Note: the PDK is modified. The flow below ran on IHP SG13G2 with a modified .lib file, in which the cells' delays, pin capacitances and power were randomly rescaled. The results are therefore not those of the original IHP SG13G2. The other PDK files (.lef, .gds, wire RC) are unchanged.

==> config.mk <==
export PLATFORM = ihp-sg13g2
export DESIGN_NAME = disp_scan_ctrl_flat
export DESIGN_NICKNAME = d
export VERILOG_FILES = /design/src/rtl/disp_pkg.sv /design/src/rtl/disp_scan_ctrl_if.sv /design/src/rtl/disp_slot_timer.sv /design/src/rtl/disp_scan_ctrl.sv /design/src/flat_wrapper.sv
export SDC_FILE = /design/constraint.sdc
export NUM_CORES = 1
export LEC_CHECK = 0
export BUFFER_PORTS_ARGS = -buffer_cell sg13g2_buf_2
export CORE_MARGIN = 20
export CORE_UTILIZATION = 40
export DETAILED_ROUTE_END_ITERATION = 8
export GPL_TIMING_DRIVEN = 0
export HOLD_SLACK_MARGIN = 0.06
export LIB_FILES = /design/modified/sg13g2_stdcell_typ_1p20V_25C.lib
export SYNTH_ARGS = -nofsm -noshare
export SYNTH_HDL_FRONTEND = slang
export SYNTH_HIERARCHICAL = 1
export SYNTH_SLANG_ARGS = --single-unit
==> constraint.sdc <==
create_clock -name clk -period 3.2 [get_ports clk]
set_clock_uncertainty 0.15 [all_clocks]
set_input_delay 0.8 -clock clk [delete_from_list [all_inputs] [get_ports clk]]
set_output_delay 0.8 -clock clk [all_outputs]
set_load 0.02 [all_outputs]
==> src/rtl/disp_pkg.sv <==
// Shared types and constants for the multiplexed 7-segment scan controller.
package disp_pkg;
  localparam int         NUM_DIGITS = 4;
  localparam int         IDX_W      = 2;
  localparam logic [3:0] AN_OFF     = 4'b1111;

  typedef enum logic { BLANK, SHOW } state_e;

  typedef struct packed {
    logic [15:0] num;
    logic [3:0]  pts;
    logic [3:0]  en;
  } disp_buf_t;

  function automatic logic [3:0] an_sel(input logic [IDX_W-1:0] idx);
    return ~(4'b0001 << idx);
  endfunction
endpackage

==> src/rtl/disp_scan_ctrl_if.sv <==
// Value/strobe inputs from register logic and decoder/anode outputs to the board.
interface disp_scan_ctrl_if;
  logic [15:0] disp_num;
  logic [3:0]  points;
  logic [3:0]  digit_en;
  logic        load;
  logic [3:0]  AN;
  logic [3:0]  D;
  logic        LE;
  logic        point;
  logic        frame_done;

  modport master (output disp_num, points, digit_en, load,
                  input  AN, D, LE, point, frame_done);
  modport slave  (input  disp_num, points, digit_en, load,
                  output AN, D, LE, point, frame_done);
endinterface

==> src/rtl/disp_slot_timer.sv <==
// Per-digit slot counter and digit index, with blank/slot/frame end strobes.
module disp_slot_timer
  import disp_pkg::*;
#(
  parameter int SCAN_DIV     = 100000,
  parameter int BLANK_CYCLES = 1000
) (
  input  logic             clk,
  input  logic             rst,
  output logic [IDX_W-1:0] idx_next,
  output logic             blank_end,
  output logic             slot_end,
  output logic             frame_end
);
  localparam int               CNT_W      = $clog2(SCAN_DIV);
  localparam logic [CNT_W-1:0] SLOT_LAST  = CNT_W'(SCAN_DIV - 1);
  localparam logic [CNT_W-1:0] BLANK_LAST = CNT_W'(BLANK_CYCLES - 1);

  logic [CNT_W-1:0] cnt_q, cnt_d;
  logic [IDX_W-1:0] idx_q, idx_d;

  // Strobes fire on the last cycle of their phase so the next edge lands on the boundary.
  always_comb begin
    blank_end = (cnt_q == BLANK_LAST);
    slot_end  = (cnt_q == SLOT_LAST);
    frame_end = slot_end && (idx_q == '1);
    cnt_d     = slot_end ? '0 : cnt_q + 1'b1;
    idx_d     = slot_end ? idx_q + 1'b1 : idx_q;
    idx_next  = idx_d;
  end

  always_ff @(posedge clk) begin
    if (rst) begin
      cnt_q <= '0;
      idx_q <= '0;
    end else begin
      cnt_q <= cnt_d;
      idx_q <= idx_d;
    end
  end
endmodule

==> src/rtl/disp_scan_ctrl.sv <==
// Four-digit scan controller driving one shared hex decoder with double-buffered content.
// Define DISP_SCAN_LZB_EN to blank leading zero digits (digit 0 always shown).
module disp_scan_ctrl
  import disp_pkg::*;
#(
  parameter int SCAN_DIV     = 100000,
  parameter int BLANK_CYCLES = 1000
) (
  input  logic             clk,
  input  logic             rst,
  disp_scan_ctrl_if.slave  bus
);
  logic [IDX_W-1:0] idx_next;
  logic             blank_end, slot_end, frame_end;

  disp_slot_timer #(
    .SCAN_DIV     (SCAN_DIV),
    .BLANK_CYCLES (BLANK_CYCLES)
  ) u_timer (
    .clk       (clk),
    .rst       (rst),
    .idx_next  (idx_next),
    .blank_end (blank_end),
    .slot_end  (slot_end),
    .frame_end (frame_end)
  );

  state_e    state_q, state_d;
  disp_buf_t act_q, act_d, pend_q, pend_d;
  logic      pend_v_q, pend_v_d;
  logic [3:0] an_q, an_d, d_q, d_d;
  logic       le_q, le_d, point_q, point_d, fd_q, fd_d;
  logic [NUM_DIGITS-1:0] eff_en;
  logic       show;

  always_comb begin
    state_d = state_q;
    case (state_q)
      BLANK:   if (blank_end) state_d = SHOW;
      SHOW:    if (slot_end)  state_d = BLANK;
      default: state_d = BLANK;
    endcase
  end

  // A load coinciding with the frame edge lands in pending and waits a full frame.
  always_comb begin
    act_d    = act_q;
    pend_d   = pend_q;
    pend_v_d = pend_v_q;
    if (frame_end && pend_v_q) begin
      act_d    = pend_q;
      pend_v_d = 1'b0;
    end
    if (bus.load) begin
      pend_d   = '{num: bus.disp_num, pts: bus.points, en: bus.digit_en};
      pend_v_d = 1'b1;
    end
  end

`ifdef DISP_SCAN_LZB_EN
  logic [NUM_DIGITS-1:0] lzb_dark;
  logic                  hi_zero;
  always_comb begin
    lzb_dark = '0;
    hi_zero  = 1'b1;
    for (int i = NUM_DIGITS - 1; i > 0; i--) begin
      hi_zero     = hi_zero && (act_d.num[4*i +: 4] == 4'h0);
      lzb_dark[i] = hi_zero;
    end
    eff_en = act_d.en & ~lzb_dark;
  end
`else
  always_comb eff_en = act_d.en;
`endif

  // Outputs are computed from next-cycle state so the registered pins line up with cnt.
  always_comb begin
    show    = (state_d == SHOW) && eff_en[idx_next];
    an_d    = show ? an_sel(idx_next) : AN_OFF;
    le_d    = ~show;
    d_d     = act_d.num[{idx_next, 2'b00} +: 4];
    point_d = show && act_d.pts[idx_next];
    fd_d    = frame_end;
  end

  always_ff @(posedge clk) begin
    if (rst) begin
      state_q  <= BLANK;
      act_q    <= '0;
      pend_q   <= '0;
      pend_v_q <= 1'b0;
      an_q     <= AN_OFF;
      d_q      <= 4'h0;
      le_q     <= 1'b1;
      point_q  <= 1'b0;
      fd_q     <= 1'b0;
    end else begin
      state_q  <= state_d;
      act_q    <= act_d;
      pend_q   <= pend_d;
      pend_v_q <= pend_v_d;
      an_q     <= an_d;
      d_q      <= d_d;
      le_q     <= le_d;
      point_q  <= point_d;
      fd_q     <= fd_d;
    end
  end

  assign bus.AN         = an_q;
  assign bus.D          = d_q;
  assign bus.LE         = le_q;
  assign bus.point      = point_q;
  assign bus.frame_done = fd_q;
endmodule

==> src/flat_wrapper.sv <==
// flat-port wrapper written by rule: the top's interface ports become plain ports
module disp_scan_ctrl_flat import disp_pkg::*;
#(
  parameter int SCAN_DIV     = 100000,
  parameter int BLANK_CYCLES = 1000
)
  (clk, rst, bus_disp_num, bus_points, bus_digit_en, bus_load, bus_AN, bus_D, bus_LE, bus_point, bus_frame_done);
  disp_scan_ctrl_if bus_i ();
  input  logic clk;
  input  logic rst;
  input wire logic [$bits(bus_i.disp_num)-1:0] bus_disp_num;
  input wire logic [$bits(bus_i.points)-1:0] bus_points;
  input wire logic [$bits(bus_i.digit_en)-1:0] bus_digit_en;
  input wire logic [$bits(bus_i.load)-1:0] bus_load;
  output wire logic [$bits(bus_i.AN)-1:0] bus_AN;
  output wire logic [$bits(bus_i.D)-1:0] bus_D;
  output wire logic [$bits(bus_i.LE)-1:0] bus_LE;
  output wire logic [$bits(bus_i.point)-1:0] bus_point;
  output wire logic [$bits(bus_i.frame_done)-1:0] bus_frame_done;
  assign bus_i.disp_num = bus_disp_num;
  assign bus_i.points = bus_points;
  assign bus_i.digit_en = bus_digit_en;
  assign bus_i.load = bus_load;
  assign bus_AN = bus_i.AN;
  assign bus_D = bus_i.D;
  assign bus_LE = bus_i.LE;
  assign bus_point = bus_i.point;
  assign bus_frame_done = bus_i.frame_done;
  disp_scan_ctrl #(.SCAN_DIV(SCAN_DIV), .BLANK_CYCLES(BLANK_CYCLES)) u_core (.clk(clk), .rst(rst), .bus(bus_i));
endmodule
==> ihp-sg13g2_excerpts/config.mk <==
# Excerpt of ihp-sg13g2/config.mk
# The design's config.mk overrides what is set with ?=.
export DONT_USE_CELLS += \
sg13g2_lgcp_1 \
sg13g2_sighold \
sg13g2_slgcp_1 \
sg13g2_dfrbp_2
export IO_PLACER_V ?= Metal2
export IO_PLACER_H ?= Metal3
export CORE_MARGIN ?= 17.5
export PLACE_DENSITY ?= 0.65
export MIN_ROUTING_LAYER    ?= Metal2
export MAX_ROUTING_LAYER    ?= Metal5
==> ihp-sg13g2_excerpts/tech.lef <==
# Excerpt of ihp-sg13g2/lef/sg13g2_tech.lef
LAYER Metal2
  TYPE ROUTING ;
  DIRECTION VERTICAL ;
  PITCH 0.48 ;
  WIDTH 0.20 ;
END Metal2
LAYER Metal3
  TYPE ROUTING ;
  DIRECTION HORIZONTAL ;
  PITCH 0.42 ;
  WIDTH 0.20 ;
END Metal3
LAYER Metal4
  TYPE ROUTING ;
  DIRECTION VERTICAL ;
  PITCH 0.48 ;
  WIDTH 0.20 ;
END Metal4
LAYER Metal5
  TYPE ROUTING ;
  DIRECTION HORIZONTAL ;
  PITCH 0.42 ;
  WIDTH 0.20 ;
END Metal5
# Excerpt of ihp-sg13g2/lef/sg13g2_stdcell.lef
SITE CoreSite
  CLASS CORE ;
  SIZE 0.48 BY 3.78 ;
END CoreSite
==> ihp-sg13g2_excerpts/setRC.tcl <==
# Excerpt of ihp-sg13g2/setRC.tcl
# kohm/um and pF/um, for estimates until the routed wires are extracted.
set_layer_rc -layer Metal2 -resistance 2.53519E-03 -capacitance 1.69121E-04
set_layer_rc -layer Metal3 -resistance 1.54329E-03 -capacitance 1.82832E-04
set_layer_rc -layer Metal4 -resistance 6.31424E-04 -capacitance 1.66454E-04
set_layer_rc -layer Metal5 -resistance 6.84051E-04 -capacitance 8.57431E-05
set_wire_rc -signal -resistance 2.07259E-03 -capacitance 1.73072E-04
set_wire_rc -clock -resistance 2.48603E-03 -capacitance 1.44812E-04
==> ihp-sg13g2_excerpts/modified/cells.lib <==
/* modified .lib: these are not the original PDK's values */
/* An excerpt, not the whole library; the values are the modified ones that the flow read. It holds,
   for a selection of cell families, the type with the most instances after synthesis of run 1. It
   also covers part of the worst setup path after layout of run 1. Some of that path's arcs have
   their delay table, with only the index points near the path's slews and loads. Of an arc's
   conditions, only those that set its delay on the path are kept. Further tables are examples, with
   their first few index points only. Other cells, attributes and tables are omitted. */
/* /design/modified/sg13g2_stdcell_typ_1p20V_25C.lib (modified) */
library (sg13g2_stdcell_typ_1p20V_25C) {
  delay_model : table_lookup;
  capacitive_load_unit (1,pf);
  leakage_power_unit : "1pW";
  time_unit : "1ns";
  voltage_unit : "1V";
  input_threshold_pct_fall : 50;
  input_threshold_pct_rise : 50;
  nom_voltage : 1.2;
  output_threshold_pct_fall : 50;
  output_threshold_pct_rise : 50;
  slew_lower_threshold_pct_fall : 20;
  slew_lower_threshold_pct_rise : 20;
  slew_upper_threshold_pct_fall : 80;
  slew_upper_threshold_pct_rise : 80;
  power_lut_template (POWER_7x7ds1) {
    variable_1 : input_transition_time;
    variable_2 : total_output_net_capacitance;
  }
  lu_table_template (TIMING_DELAY_7x7ds1) {
    variable_1 : input_net_transition;
    variable_2 : total_output_net_capacitance;
  }
  power_lut_template (passive_POWER_7x1ds1) {
    variable_1 : input_transition_time;
  }
  cell (sg13g2_a21oi_1) {
    area : 9.072;
    cell_leakage_power : 64.1071;
    pin (Y) {
      direction : "output";
      function : "!((A1*A2)+B1)";
      max_capacitance : 0.3;
      timing () {
        related_pin : "A1";
        timing_sense : negative_unate;
        timing_type : combinational;
        cell_rise (TIMING_DELAY_7x7ds1) {
          index_1 ("0.0186, 0.0966, 0.174");
          index_2 ("0.001, 0.0234, 0.039");
          values ( \
            "0.0403428, 0.153685, 0.231113", \
            "0.0624771, 0.181599, 0.259392", \
            "0.0745935, 0.205069, 0.283852" \
          );
        }
      }
      internal_power () {
        related_pin : "B1";
        rise_power (POWER_7x7ds1) {
          index_1 ("0.0186, 0.0966");
          index_2 ("0.001, 0.0234");
          values ( \
            "0.00251345, 0.00301494", \
            "0.00244683, 0.00273601" \
          );
        }
      }
    }
    pin (A1) {
      direction : "input";
      capacitance : 0.00226044;
    }
    pin (A2) {
      direction : "input";
      capacitance : 0.00228712;
    }
    pin (B1) {
      direction : "input";
      capacitance : 0.00215872;
    }
  }
  cell (sg13g2_and2_1) {
    area : 9.072;
    cell_leakage_power : 89.4465;
    pin (X) {
      direction : "output";
      function : "(A*B)";
      max_capacitance : 0.3;
    }
    pin (A) {
      direction : "input";
      capacitance : 0.00251713;
    }
    pin (B) {
      direction : "input";
      capacitance : 0.00251076;
    }
  }
  cell (sg13g2_and4_1) {
    area : 14.5152;
    pin (X) {
      direction : "output";
      function : "(A*B*C*D)";
      max_capacitance : 0.3;
      timing () {
        related_pin : "D";
        timing_sense : positive_unate;
        timing_type : combinational;
        cell_rise (TIMING_DELAY_7x7ds1) {
          index_1 ("0.0966, 0.174");
          index_2 ("0.001, 0.0234");
          values ( \
            "0.23299, 0.348679", \
            "0.261524, 0.378667" \
          );
        }
      }
    }
    pin (A) {
      direction : "input";
      capacitance : 0.00234607;
    }
    pin (B) {
      direction : "input";
      capacitance : 0.00247083;
    }
    pin (C) {
      direction : "input";
      capacitance : 0.00246628;
    }
    pin (D) {
      direction : "input";
      capacitance : 0.00247416;
    }
  }
  cell (sg13g2_buf_1) {
    area : 7.2576;
    cell_leakage_power : 75.0156;
    pin (X) {
      direction : "output";
      function : "A";
      max_capacitance : 0.3;
      timing () {
        related_pin : "A";
        timing_sense : positive_unate;
        timing_type : combinational;
        cell_fall (TIMING_DELAY_7x7ds1) {
          index_1 ("0.0186, 0.0966");
          index_2 ("0.0234, 0.039, 0.0648");
          values ( \
            "0.127311, 0.168473, 0.236198", \
            "0.16772, 0.20896, 0.276739" \
          );
        }
      }
    }
    pin (A) {
      direction : "input";
      capacitance : 0.00208232;
    }
  }
  cell (sg13g2_dfrbpq_1) {
    area : 48.9888;
    cell_leakage_power : 255.258;
    pin (Q) {
      direction : "output";
      function : "IQ";
      max_capacitance : 0.3;
      timing () {
        related_pin : "CLK";
        timing_sense : non_unate;
        timing_type : rising_edge;
        cell_rise (TIMING_DELAY_7x7ds1) {
          index_1 ("0.0186, 0.0966");
          index_2 ("0.001, 0.0234");
          values ( \
            "0.181322, 0.257005", \
            "0.224904, 0.301254" \
          );
        }
      }
    }
    pin (CLK) {
      direction : "input";
      capacitance : 0.00299125;
      internal_power () {
        rise_power (passive_POWER_7x1ds1) {
          index_1 ("0.0186, 0.0966");
          values ( \
            "0.0079537, 0.00767556" \
          );
        }
      }
    }
    pin (D) {
      direction : "input";
      capacitance : 0.00153319;
    }
    pin (RESET_B) {
      direction : "input";
      capacitance : 0.00549359;
    }
    ff (IQ,IQN) {
      clear : "RESET_B'";
      clocked_on : "CLK";
      next_state : "D";
    }
  }
  cell (sg13g2_inv_1) {
    area : 5.4432;
    cell_leakage_power : 31.5016;
    pin (Y) {
      direction : "output";
      function : "!(A)";
      max_capacitance : 0.3;
      timing () {
        related_pin : "A";
        timing_sense : negative_unate;
        timing_type : combinational;
        cell_rise (TIMING_DELAY_7x7ds1) {
          index_1 ("0.0186, 0.0966, 0.174");
          index_2 ("0.001, 0.0234, 0.039");
          values ( \
            "0.031464, 0.129892, 0.19605", \
            "0.0609451, 0.19489, 0.263683", \
            "0.0756727, 0.246376, 0.323193" \
          );
        }
      }
    }
    pin (A) {
      direction : "input";
      capacitance : 0.00272408;
    }
  }
  cell (sg13g2_mux2_1) {
    area : 18.144;
    cell_leakage_power : 177.364;
    pin (X) {
      direction : "output";
      function : "(!S*A0)+(S*A1)";
      max_capacitance : 0.3;
      timing () {
        related_pin : "S";
        timing_sense : negative_unate;
        timing_type : combinational;
        when : "(A0 * !A1)";
        cell_rise (TIMING_DELAY_7x7ds1) {
          index_1 ("0.174, 0.3294");
          index_2 ("0.001, 0.0234");
          values ( \
            "0.1984, 0.279505", \
            "0.232793, 0.313972" \
          );
        }
      }
      internal_power () {
        related_pin : "S";
        rise_power (POWER_7x7ds1) {
          index_1 ("0.0186, 0.0966");
          index_2 ("0.001, 0.0234");
          values ( \
            "0.00789679, 0.00822791", \
            "0.00781732, 0.00813166" \
          );
        }
      }
    }
    pin (A0) {
      direction : "input";
      capacitance : 0.00233566;
    }
    pin (A1) {
      direction : "input";
      capacitance : 0.00242307;
    }
    pin (S) {
      direction : "input";
      capacitance : 0.00424226;
    }
  }
  cell (sg13g2_nand2_1) {
    area : 7.2576;
    cell_leakage_power : 43.0602;
    pin (Y) {
      direction : "output";
      function : "!(A*B)";
      max_capacitance : 0.3;
    }
    pin (A) {
      direction : "input";
      capacitance : 0.00317452;
    }
    pin (B) {
      direction : "input";
      capacitance : 0.00327593;
    }
  }
  cell (sg13g2_nand2_2) {
    area : 10.8864;
    pin (Y) {
      direction : "output";
      function : "!(A*B)";
      max_capacitance : 0.6;
      timing () {
        related_pin : "A";
        timing_sense : negative_unate;
        timing_type : combinational;
        cell_fall (TIMING_DELAY_7x7ds1) {
          index_1 ("0.0186, 0.0966, 0.174");
          index_2 ("0.001, 0.0468");
          values ( \
            "0.0402505, 0.186306", \
            "0.0705631, 0.246333", \
            "0.0876661, 0.298472" \
          );
        }
      }
      timing () {
        related_pin : "B";
        timing_sense : negative_unate;
        timing_type : combinational;
        cell_fall (TIMING_DELAY_7x7ds1) {
          index_1 ("0.174, 0.3294, 0.6408");
          index_2 ("0.001, 0.0468");
          values ( \
            "0.102553, 0.292469", \
            "0.126785, 0.367576", \
            "0.158266, 0.484996" \
          );
        }
      }
    }
    pin (A) {
      direction : "input";
      capacitance : 0.00615078;
    }
    pin (B) {
      direction : "input";
      capacitance : 0.00628444;
    }
  }
  cell (sg13g2_nor2b_1) {
    area : 9.072;
    cell_leakage_power : 53.4058;
    pin (Y) {
      direction : "output";
      function : "!(A+!B_N)";
      max_capacitance : 0.3;
      timing () {
        related_pin : "B_N";
        timing_sense : positive_unate;
        timing_type : combinational;
        cell_rise (TIMING_DELAY_7x7ds1) {
          index_1 ("0.0186, 0.0966");
          index_2 ("0.001, 0.0234");
          values ( \
            "0.0862687, 0.243839", \
            "0.126515, 0.284382" \
          );
        }
      }
    }
    pin (A) {
      direction : "input";
      capacitance : 0.00230955;
    }
    pin (B_N) {
      direction : "input";
      capacitance : 0.00179008;
    }
  }
  cell (sg13g2_o21ai_1) {
    area : 9.072;
    cell_leakage_power : 58.2544;
    pin (Y) {
      direction : "output";
      function : "!((A1+A2)*B1)";
      max_capacitance : 0.3;
      timing () {
        related_pin : "A1";
        timing_sense : negative_unate;
        timing_type : combinational;
        cell_rise (TIMING_DELAY_7x7ds1) {
          index_1 ("0.0186, 0.0966");
          index_2 ("0.001, 0.0234, 0.039");
          values ( \
            "0.0668415, 0.223627, 0.330984", \
            "0.0953483, 0.256032, 0.363672" \
          );
        }
      }
    }
    pin (A1) {
      direction : "input";
      capacitance : 0.00252866;
    }
    pin (A2) {
      direction : "input";
      capacitance : 0.00250545;
    }
    pin (B1) {
      direction : "input";
      capacitance : 0.00240722;
    }
  }
  cell (sg13g2_or4_1) {
    area : 14.5152;
    cell_leakage_power : 76.9476;
    pin (X) {
      direction : "output";
      function : "(A+B+C+D)";
      max_capacitance : 0.3;
      timing () {
        related_pin : "A";
        timing_sense : positive_unate;
        timing_type : combinational;
        cell_rise (TIMING_DELAY_7x7ds1) {
          index_1 ("0.0186, 0.0966");
          index_2 ("0.001, 0.0234");
          values ( \
            "0.0965965, 0.196183", \
            "0.158201, 0.257569" \
          );
        }
      }
    }
    pin (A) {
      direction : "input";
      capacitance : 0.00274312;
    }
    pin (B) {
      direction : "input";
      capacitance : 0.00264698;
    }
    pin (C) {
      direction : "input";
      capacitance : 0.00261225;
    }
    pin (D) {
      direction : "input";
      capacitance : 0.00252523;
    }
  }
  cell (sg13g2_tiehi) {
    area : 7.2576;
    cell_leakage_power : 26.7104;
    pin (L_HI) {
      direction : "output";
      function : "1";
    }
  }
  cell (sg13g2_xor2_1) {
    area : 14.5152;
    cell_leakage_power : 99.8012;
    pin (X) {
      direction : "output";
      function : "(A^B)";
      max_capacitance : 0.3;
      timing () {
        related_pin : "A";
        timing_sense : non_unate;
        timing_type : combinational;
        cell_rise (TIMING_DELAY_7x7ds1) {
          index_1 ("0.0186, 0.0966");
          index_2 ("0.001, 0.0234");
          values ( \
            "0.0704714, 0.2288", \
            "0.104808, 0.26852" \
          );
        }
      }
    }
    pin (A) {
      direction : "input";
      capacitance : 0.00626234;
    }
    pin (B) {
      direction : "input";
      capacitance : 0.00559781;
    }
  }
}
# results with the modified .lib
-- Use of the excerpt's cells after synthesis of run 1
- cells by type (cell ; count ; total area (sq um)):
    dfrbpq_1 ; 80 ; 3919.1
    a21oi_1 ; 31 ; 281.2
    nor2b_1 ; 30 ; 272.2
    nand2_1 ; 27 ; 196.0
    mux2_1 ; 25 ; 453.6
    buf_1 ; 13 ; 94.3
    inv_1 ; 9 ; 49.0
    xor2_1 ; 8 ; 116.1
    o21ai_1 ; 6 ; 54.4
    or4_1 ; 5 ; 72.6
    and2_1 ; 4 ; 36.3
    and4_1 ; 3 ; 43.5
    nand2_2 ; 2 ; 21.8
    tiehi ; 2 ; 14.5
    other types (20) ; 96 ; 1168.3
    total ; 341 ; 6793.0

-- Cell delays on the worst setup path of the routed design of run 1
Extracted parasitics: loads include the wires, and delays are computed at the effective capacitance, not at the whole load.
- kind: flip-flop to flip-flop
- clock arrival at the launching flip-flop: 0.3852 ns
- arcs (cell ; timing arc ; edges ; wire delay to the input (ns) ; slew at the input (ns) ; output load (pF) ; cell delay (ns)):
    dfrbpq_1 ; CLK->Q ; rise->rise ; 0.0000 ; 0.0398 ; 0.0203 ; 0.2585
    and4_1 ; D->X ; rise->rise ; 0.0002 ; 0.1042 ; 0.0086 ; 0.2749
    buf_8 ; A->X ; rise->rise ; 0.0001 ; 0.0823 ; 0.0156 ; 0.1091
    buf_1 ; A->X ; rise->rise ; 0.0002 ; 0.0285 ; 0.0394 ; 0.1938
    nand2_2 ; B->Y ; rise->fall ; 0.0004 ; 0.1956 ; 0.0169 ; 0.1743
    nor3_2 ; C->Y ; fall->rise ; 0.0002 ; 0.1245 ; 0.0112 ; 0.1479
    and3_1 ; C->X ; rise->rise ; 0.0001 ; 0.1598 ; 0.0108 ; 0.2539
    nand2_2 ; A->Y ; rise->fall ; 0.0001 ; 0.0852 ; 0.0268 ; 0.1622
    buf_8 ; A->X ; fall->fall ; 0.0007 ; 0.1416 ; 0.0163 ; 0.1418
    buf_1 ; A->X ; fall->fall ; 0.0000 ; 0.0312 ; 0.0578 ; 0.2237
    mux2_1 ; S->X ; fall->rise ; 0.0008 ; 0.2156 ; 0.0081 ; 0.2331
    mux4_1 ; A3->X ; rise->rise ; 0.0001 ; 0.0588 ; 0.0030 ; 0.1917
    nor2b_1 ; B_N->Y ; rise->rise ; 0.0000 ; 0.0503 ; 0.0079 ; 0.1514
- arrival: 2.9046 ns
- required time: 3.2692 ns
- setup slack: 0.3646 ns

# results with the modified .lib
==> results of run 1 <==
[metrics by stage]
step	cell area (um^2)	cells	total power, mW
after detailed placement	7800	471	1.06
after floorplan	7360	419	1.04
after global routing	8210	490	1.76
final	8210	490	1.68
after CTS	8190	488	1.70
after global placement	7690	455	1.06
[power breakdown]
part           switching (mW)  total [mW]  internal (mW)
Combinational          0.0357      0.0632         0.0275
Clock                   0.251       0.632          0.382
Sequential            0.00749       0.988          0.981
Total                   0.294        1.68           1.39
[sequential cells by signal (all words and copies together), names as in the netlist, 2 cells and up]
signal                count
u_core/bus.D              4
u_core/u_timer/cnt_q     17
u_core/bus.AN             4
u_core/act_q             24
u_core/u_timer/idx_q      2
u_core/pend_q            24
[worst paths after layout]
| path | from | endpoint | slack [ns] | depth (start not counted) |
|---|---|---|---|---|
| worst max-delay path | u_core/u_timer/cnt_q[1] | u_core/bus.D[1] | 0.36 | 12 |
| worst min-delay path | u_core/u_timer/cnt_q[16] | u_core/u_timer/cnt_q[16] | 0.19 | 2 |
| worst max register to register | u_core/u_timer/cnt_q[1] | u_core/bus.D[1] | 0.36 | 12 |
| worst min register to register | u_core/u_timer/cnt_q[16] | u_core/u_timer/cnt_q[16] | 0.19 | 2 |
[area by class of cell]
cell class | instances | area [um^2] | area share [%]
Buffer | 21 | 258 | 3.14
Clock buffer | 17 | 392 | 4.77
Inverter | 9 | 50.8 | 0.619
Multi-Input combinational cell | 229 | 2550 | 31.1
Sequential cell | 80 | 3920 | 47.7
Tie cell | 80 | 581 | 7.07
Timing Repair Buffer | 54 | 457 | 5.57
[tightest hold or removal path, delay by kind of cell, from the launching register on]
family | cells | cell delay, ns
flops | 1 | 0.22
compound gates | 2 | 0.08
[layer usage]
metal	routed length, um	part of all wire (%)
Metal5	0	0
Metal4	46	0.43
Metal3	4700	44
Metal2	5890	55
[repair_timing]
| action | CTS | global route |
|---|---|---|
| setup buffers | 0 | 2 |
| setup endpoints to repair | 0 | 5 |
| resized for setup | 0 | 1 |
[kinds of logic after synthesis]
| group | Yosys count | synth area share (%) |
|---|---|---|
| other | 2 | 0.214 |
| AO/OA/AOI/OAI | 45 | 6.35 |
| flip-flops | 80 | 57.7 |
| buffers and inverters | 30 | 4.51 |
| AND/OR/NAND/NOR | 143 | 19.7 |
| multiplexers | 29 | 8.92 |
| XOR/XNOR | 12 | 2.56 |
[synth_stat cells]
master,instances,area share (%)
nor4_1,2,0.32
buf_8,3,1.0
xnor2_1,4,0.85
buf_4,2,0.43
buf_16,1,0.67
buf_1,13,1.4
nand2_2,2,0.32
and2_1,4,0.53
or4_1,5,1.1
mux4_1,4,2.2
nor3_2,1,0.24
tiehi,2,0.21
and4_1,3,0.64
nor2_1,15,1.6
nand3_1,6,0.80
buf_2,2,0.27
and3_1,3,0.56
nor3_1,1,0.13
nor4_2,1,0.32
a21oi_1,31,4.1
nand4_1,8,1.3
mux2_1,25,6.7
or3_1,4,0.75
nor2b_1,30,4.0
xor2_1,8,1.7
nor2_2,5,0.80
dfrbpq_1,80,58
a221oi_1,1,0.21
a22oi_1,4,0.64
o21ai_1,6,0.80
nand2b_1,26,3.5
a21o_1,3,0.56
nand2_1,27,2.9
inv_1,9,0.72
==> impl_metrics.toml, run 1 <==
[synthesis]
yosys_register_bits = 80
synth.distinct_cells = 34
syn_area_um2 = 6790
yosysSeqAreaShare_pct = 57.7
syn_avg_cell_area_um2 = 19.9
syn_inst = 341
ys_warn_count = 5

[sta]
final-setup-viol-count = 0
holdWs_ns = 0.194
setup_slack_ns = 0.365
grt_setup_unrepaired = "no"
hold_viol = 0
worstMarginPinSlew_ns = 0.346
drv_slew = 0
fmax_mhz = 353
maxSlewHeadroom_pct = 86.2
drv_fanout = 1
post-route-period-util_pct = 88.6
fin_tns_setup_ns = 0
period_needed_ns = 2.84

[drt]
first_iter_violations = 86
totalWireLength_um = 10600
viasPerCell = 5.32
drt-pass1-iter-count = 4
num_vias = 2608
wl_per_cell_um = 21.7
remaining_drc_errors = 0
antenna_left = 0

[die]
dieHeight_um = 170
num_rows = 33
die_w_um = 170
die_area_um2 = 29000
n_tap_cell = 0
core_um2 = 16200
ios = 38
initial_utilization_pct = 41.9

[clock_network]
clk_pin_slew_ns = 0.04
cts-root-buf = "buf_4"
cts_buffer_depth = 2
cts_buffers = 17
clock-sinks = 80
cts-htree-levels = 4
hold_buffers = 0
cts_tree = "done"
clkLatencyLatePin_ns = 0.39

[grt]
grt_use_metal3_pct = 8.92
first_global_vias = 2841
grt_antenna_before_repair = 0
global_route.peak_usage_layer = "Metal2"
grt_max_degree = 17
grtUsageTotal_pct = 5.47
grt_pass1_wl_um = 17600
grtUsagemetal4_pct = 0
grt_overflow = 0
grtUsagemetal2_pct = 13.5

[cells_and_area]
area_delta_synth_final_pct = 20.9
antenna_cells = 0
drive_above_1_share_pct = 14.5
fill_cells = 944
nets = 519
finish.utilization_pct = 50.6
final_cell_mix = "80 x dfrbpq_1, 80 x tiehi, 38 x buf_2"

[placed_design]
dp_hpwl_um = 8380
placement.io_buffers = 36
globalplace.congestion = 0.499
pre_cts_slack_ns = 0.222

[power_and_ir_drop]
irDropWorstVdd_uv = 1610
p_per_area_nw_per_um2 = 205
p_leak_nw = 257

[critical_path]
cp.arrival_ns = 2.90
crit_path_top_delay_cell = "and4_1"
critical-path-max-stage-delay_ns = 0.27
critPathLaunchType = "register"
path_cells = "and4_1, buf_8, buf_1, nand2_2, nor3_2, and3_1, nand2_2, buf_8, buf_1, mux2_1, mux4_1, nor2b_1"
cp-end-kind = "register"
path_buf_inv = 4
critical_path.top_delay_family = "simple AND/OR/NAND/NOR gates"
cp_data_required_time_ns = 3.27
critPathKind = "reg -> reg"
crit_fanout = 8

[flow_run]
drv_cap = 0

[run_status]
violations = "fanout limit"
outcome = "finished, violations left"

[worst_hold_path]
hold_class = "reg -> reg"
Note: power is estimated with default switching activity, not from simulation.
==> inputs of run 2 (changes only) <==
clock period = 2.6 ns   (was 3.2 ns; I/O delays follow)
# results with the modified .lib
==> run 2 against run 1 <==
The flow still finishes with violations (fanout limit). Die area unchanged. Largest cell class unchanged. Worst setup slack worse by 0.19 ns. Non-clock buffer count rose by 14.
==> impl_metrics.toml, run 2 (synthesis results as in run 1) <==
[run_status]
outcome = "finished, violations left"
violations = "fanout limit"

[clock_network]
cts-htree-levels = 4
clock-sinks = 80
clk_pin_slew_ns = 0.04
cts-root-buf = "buf_4"
cts_buffer_depth = 2
clkLatencyLatePin_ns = 0.39
cts_buffers = 17
hold_buffers = 0
cts_tree = "done"

[drt]
remaining_drc_errors = 0
first_iter_violations = 65
antenna_left = 0
wl_per_cell_um = 21.6
num_vias = 2648
drt-pass1-iter-count = 4
totalWireLength_um = 10900
viasPerCell = 5.25

[critical_path]
regToRegStartpoint = "u_core/u_timer/cnt_q[0]"
cp_data_required_time_ns = 2.69
crit_fanout = 8
crit_path_top_delay_cell = "and4_1"
critPathKind = "reg -> reg"
cp-end-kind = "register"
critPathLaunchType = "register"
path_buf_inv = 4
critical_path.top_delay_family = "simple AND/OR/NAND/NOR gates"
crit_top_cell = "buf_1"
critical-path-max-stage-delay_ns = 0.25
cp.arrival_ns = 2.52
startpoint = "u_core/u_timer/cnt_q[0]"
path_cells = "and4_1, buf_8, buf_4, nand2_2, buf_1, nor4_2, xor2_1, buf_1, nor2_1, a22oi_1, or4_1"

[sta]
final-setup-viol-count = 0
fin_tns_setup_ns = 0
post-route-period-util_pct = 93.4
fmax_mhz = 412
hold_viol = 0
period_needed_ns = 2.43
drv_slew = 0
holdWs_ns = 0.176
drv_fanout = 1
maxSlewHeadroom_pct = 90.6
worstMarginPinSlew_ns = 0.235

[flow_run]
drv_cap = 0

[grt]
grt_max_degree = 17
first_global_vias = 2853
global_route.peak_usage_layer = "Metal2"
grtUsagemetal4_pct = 0
grtUsagemetal2_pct = 13.6
grt_overflow = 0
grt_pass1_wl_um = 17800
grt_use_metal3_pct = 8.98
grtUsageTotal_pct = 5.50
grt_antenna_before_repair = 0

[cells_and_area]
antenna_cells = 0
area_delta_synth_final_pct = 23.2
finish.utilization_pct = 51.6
drive_above_1_share_pct = 16.3
reg_top3 = "u_core/act_q x24, u_core/pend_q x24, u_core/u_timer/cnt_q x17"
mostFrequentLayoutCell = "tiehi"
nets = 533
final_cell_mix = "80 x tiehi, 76 x dfrbpq_1, 41 x buf_1"
fin_area_um2 = 8370

[placed_design]
globalplace.congestion = 0.499
placement.io_buffers = 36
postPlaceCellArea_um2 = 7800
dp_hpwl_um = 8380

[die]
n_tap_cell = 0
initial_utilization_pct = 41.9
ios = 38
num_rows = 33
core_um2 = 16200
die_w_um = 170
dieHeight_um = 170
die_area_um2 = 29000

[power_and_ir_drop]
irDropWorstVdd_uv = 2250
p_leak_nw = 254
p_per_area_nw_per_um2 = 248
power_mw = 2.07

[worst_hold_path]
hold_class = "reg -> reg"
worstHoldStart = "u_core/u_timer/cnt_q[0]"
-- run 2: cell types whose count changed in the layout (fill, tap and decap cells not counted), sizes merged --
cell	delta
buf	+14
-- run 2: timing repair --
| item | in CTS | in global routing |
|---|---|---|
| setup buffers | 5 | 11 |
| resized for setup | 6 | 10 |
| pin swaps | 4 | 6 |
| setup endpoints to repair | 26 | 10 |
| gates cloned | 0 | 0 |
-- run 2: layer usage --
metal | part of all wire (%) | routed length (um)
Metal4 | 0.40 | 44
Metal2 | 56 | 6090
Metal3 | 44 | 4740
Metal5 | 0 | 0
-- run 2: final cells by class --
| class | instances | area, um^2 |
|---|---|---|
| Inverter | 9 | 56.2 |
| Clock buffer | 17 | 392 |
| Tie cell | 80 | 581 |
| Sequential cell | 80 | 3930 |
| Fill cell | 935 | 7860 |
| Buffer | 21 | 267 |
| Multi-Input combinational cell | 229 | 2560 |
| Timing Repair Buffer | 68 | 588 |
-- run 2: through the flow --
step,instances,setup WS [ns]
floorplan,419,0.405
global placement,455,-0.0207
detailed placement,471,-0.378
CTS,493,0.0238
global route,504,-0.0177
finish,504,0.172
-- run 2: worst paths after layout --
check / to / slack [ns] / cells after the start
max: u_core/bus.AN[2] / 0.17 / 11
min: u_core/u_timer/cnt_q[0] / 0.18 / 1
max reg2reg: u_core/bus.AN[2] / 0.17 / 11
min reg2reg: u_core/u_timer/cnt_q[0] / 0.18 / 1
-- run 2: power by group --
part	internal [mW]	total, mW	switching [mW]
Sequential	1.21	1.22	0.00903
Clock	0.470	0.778	0.308
Combinational	0.0344	0.0793	0.0448
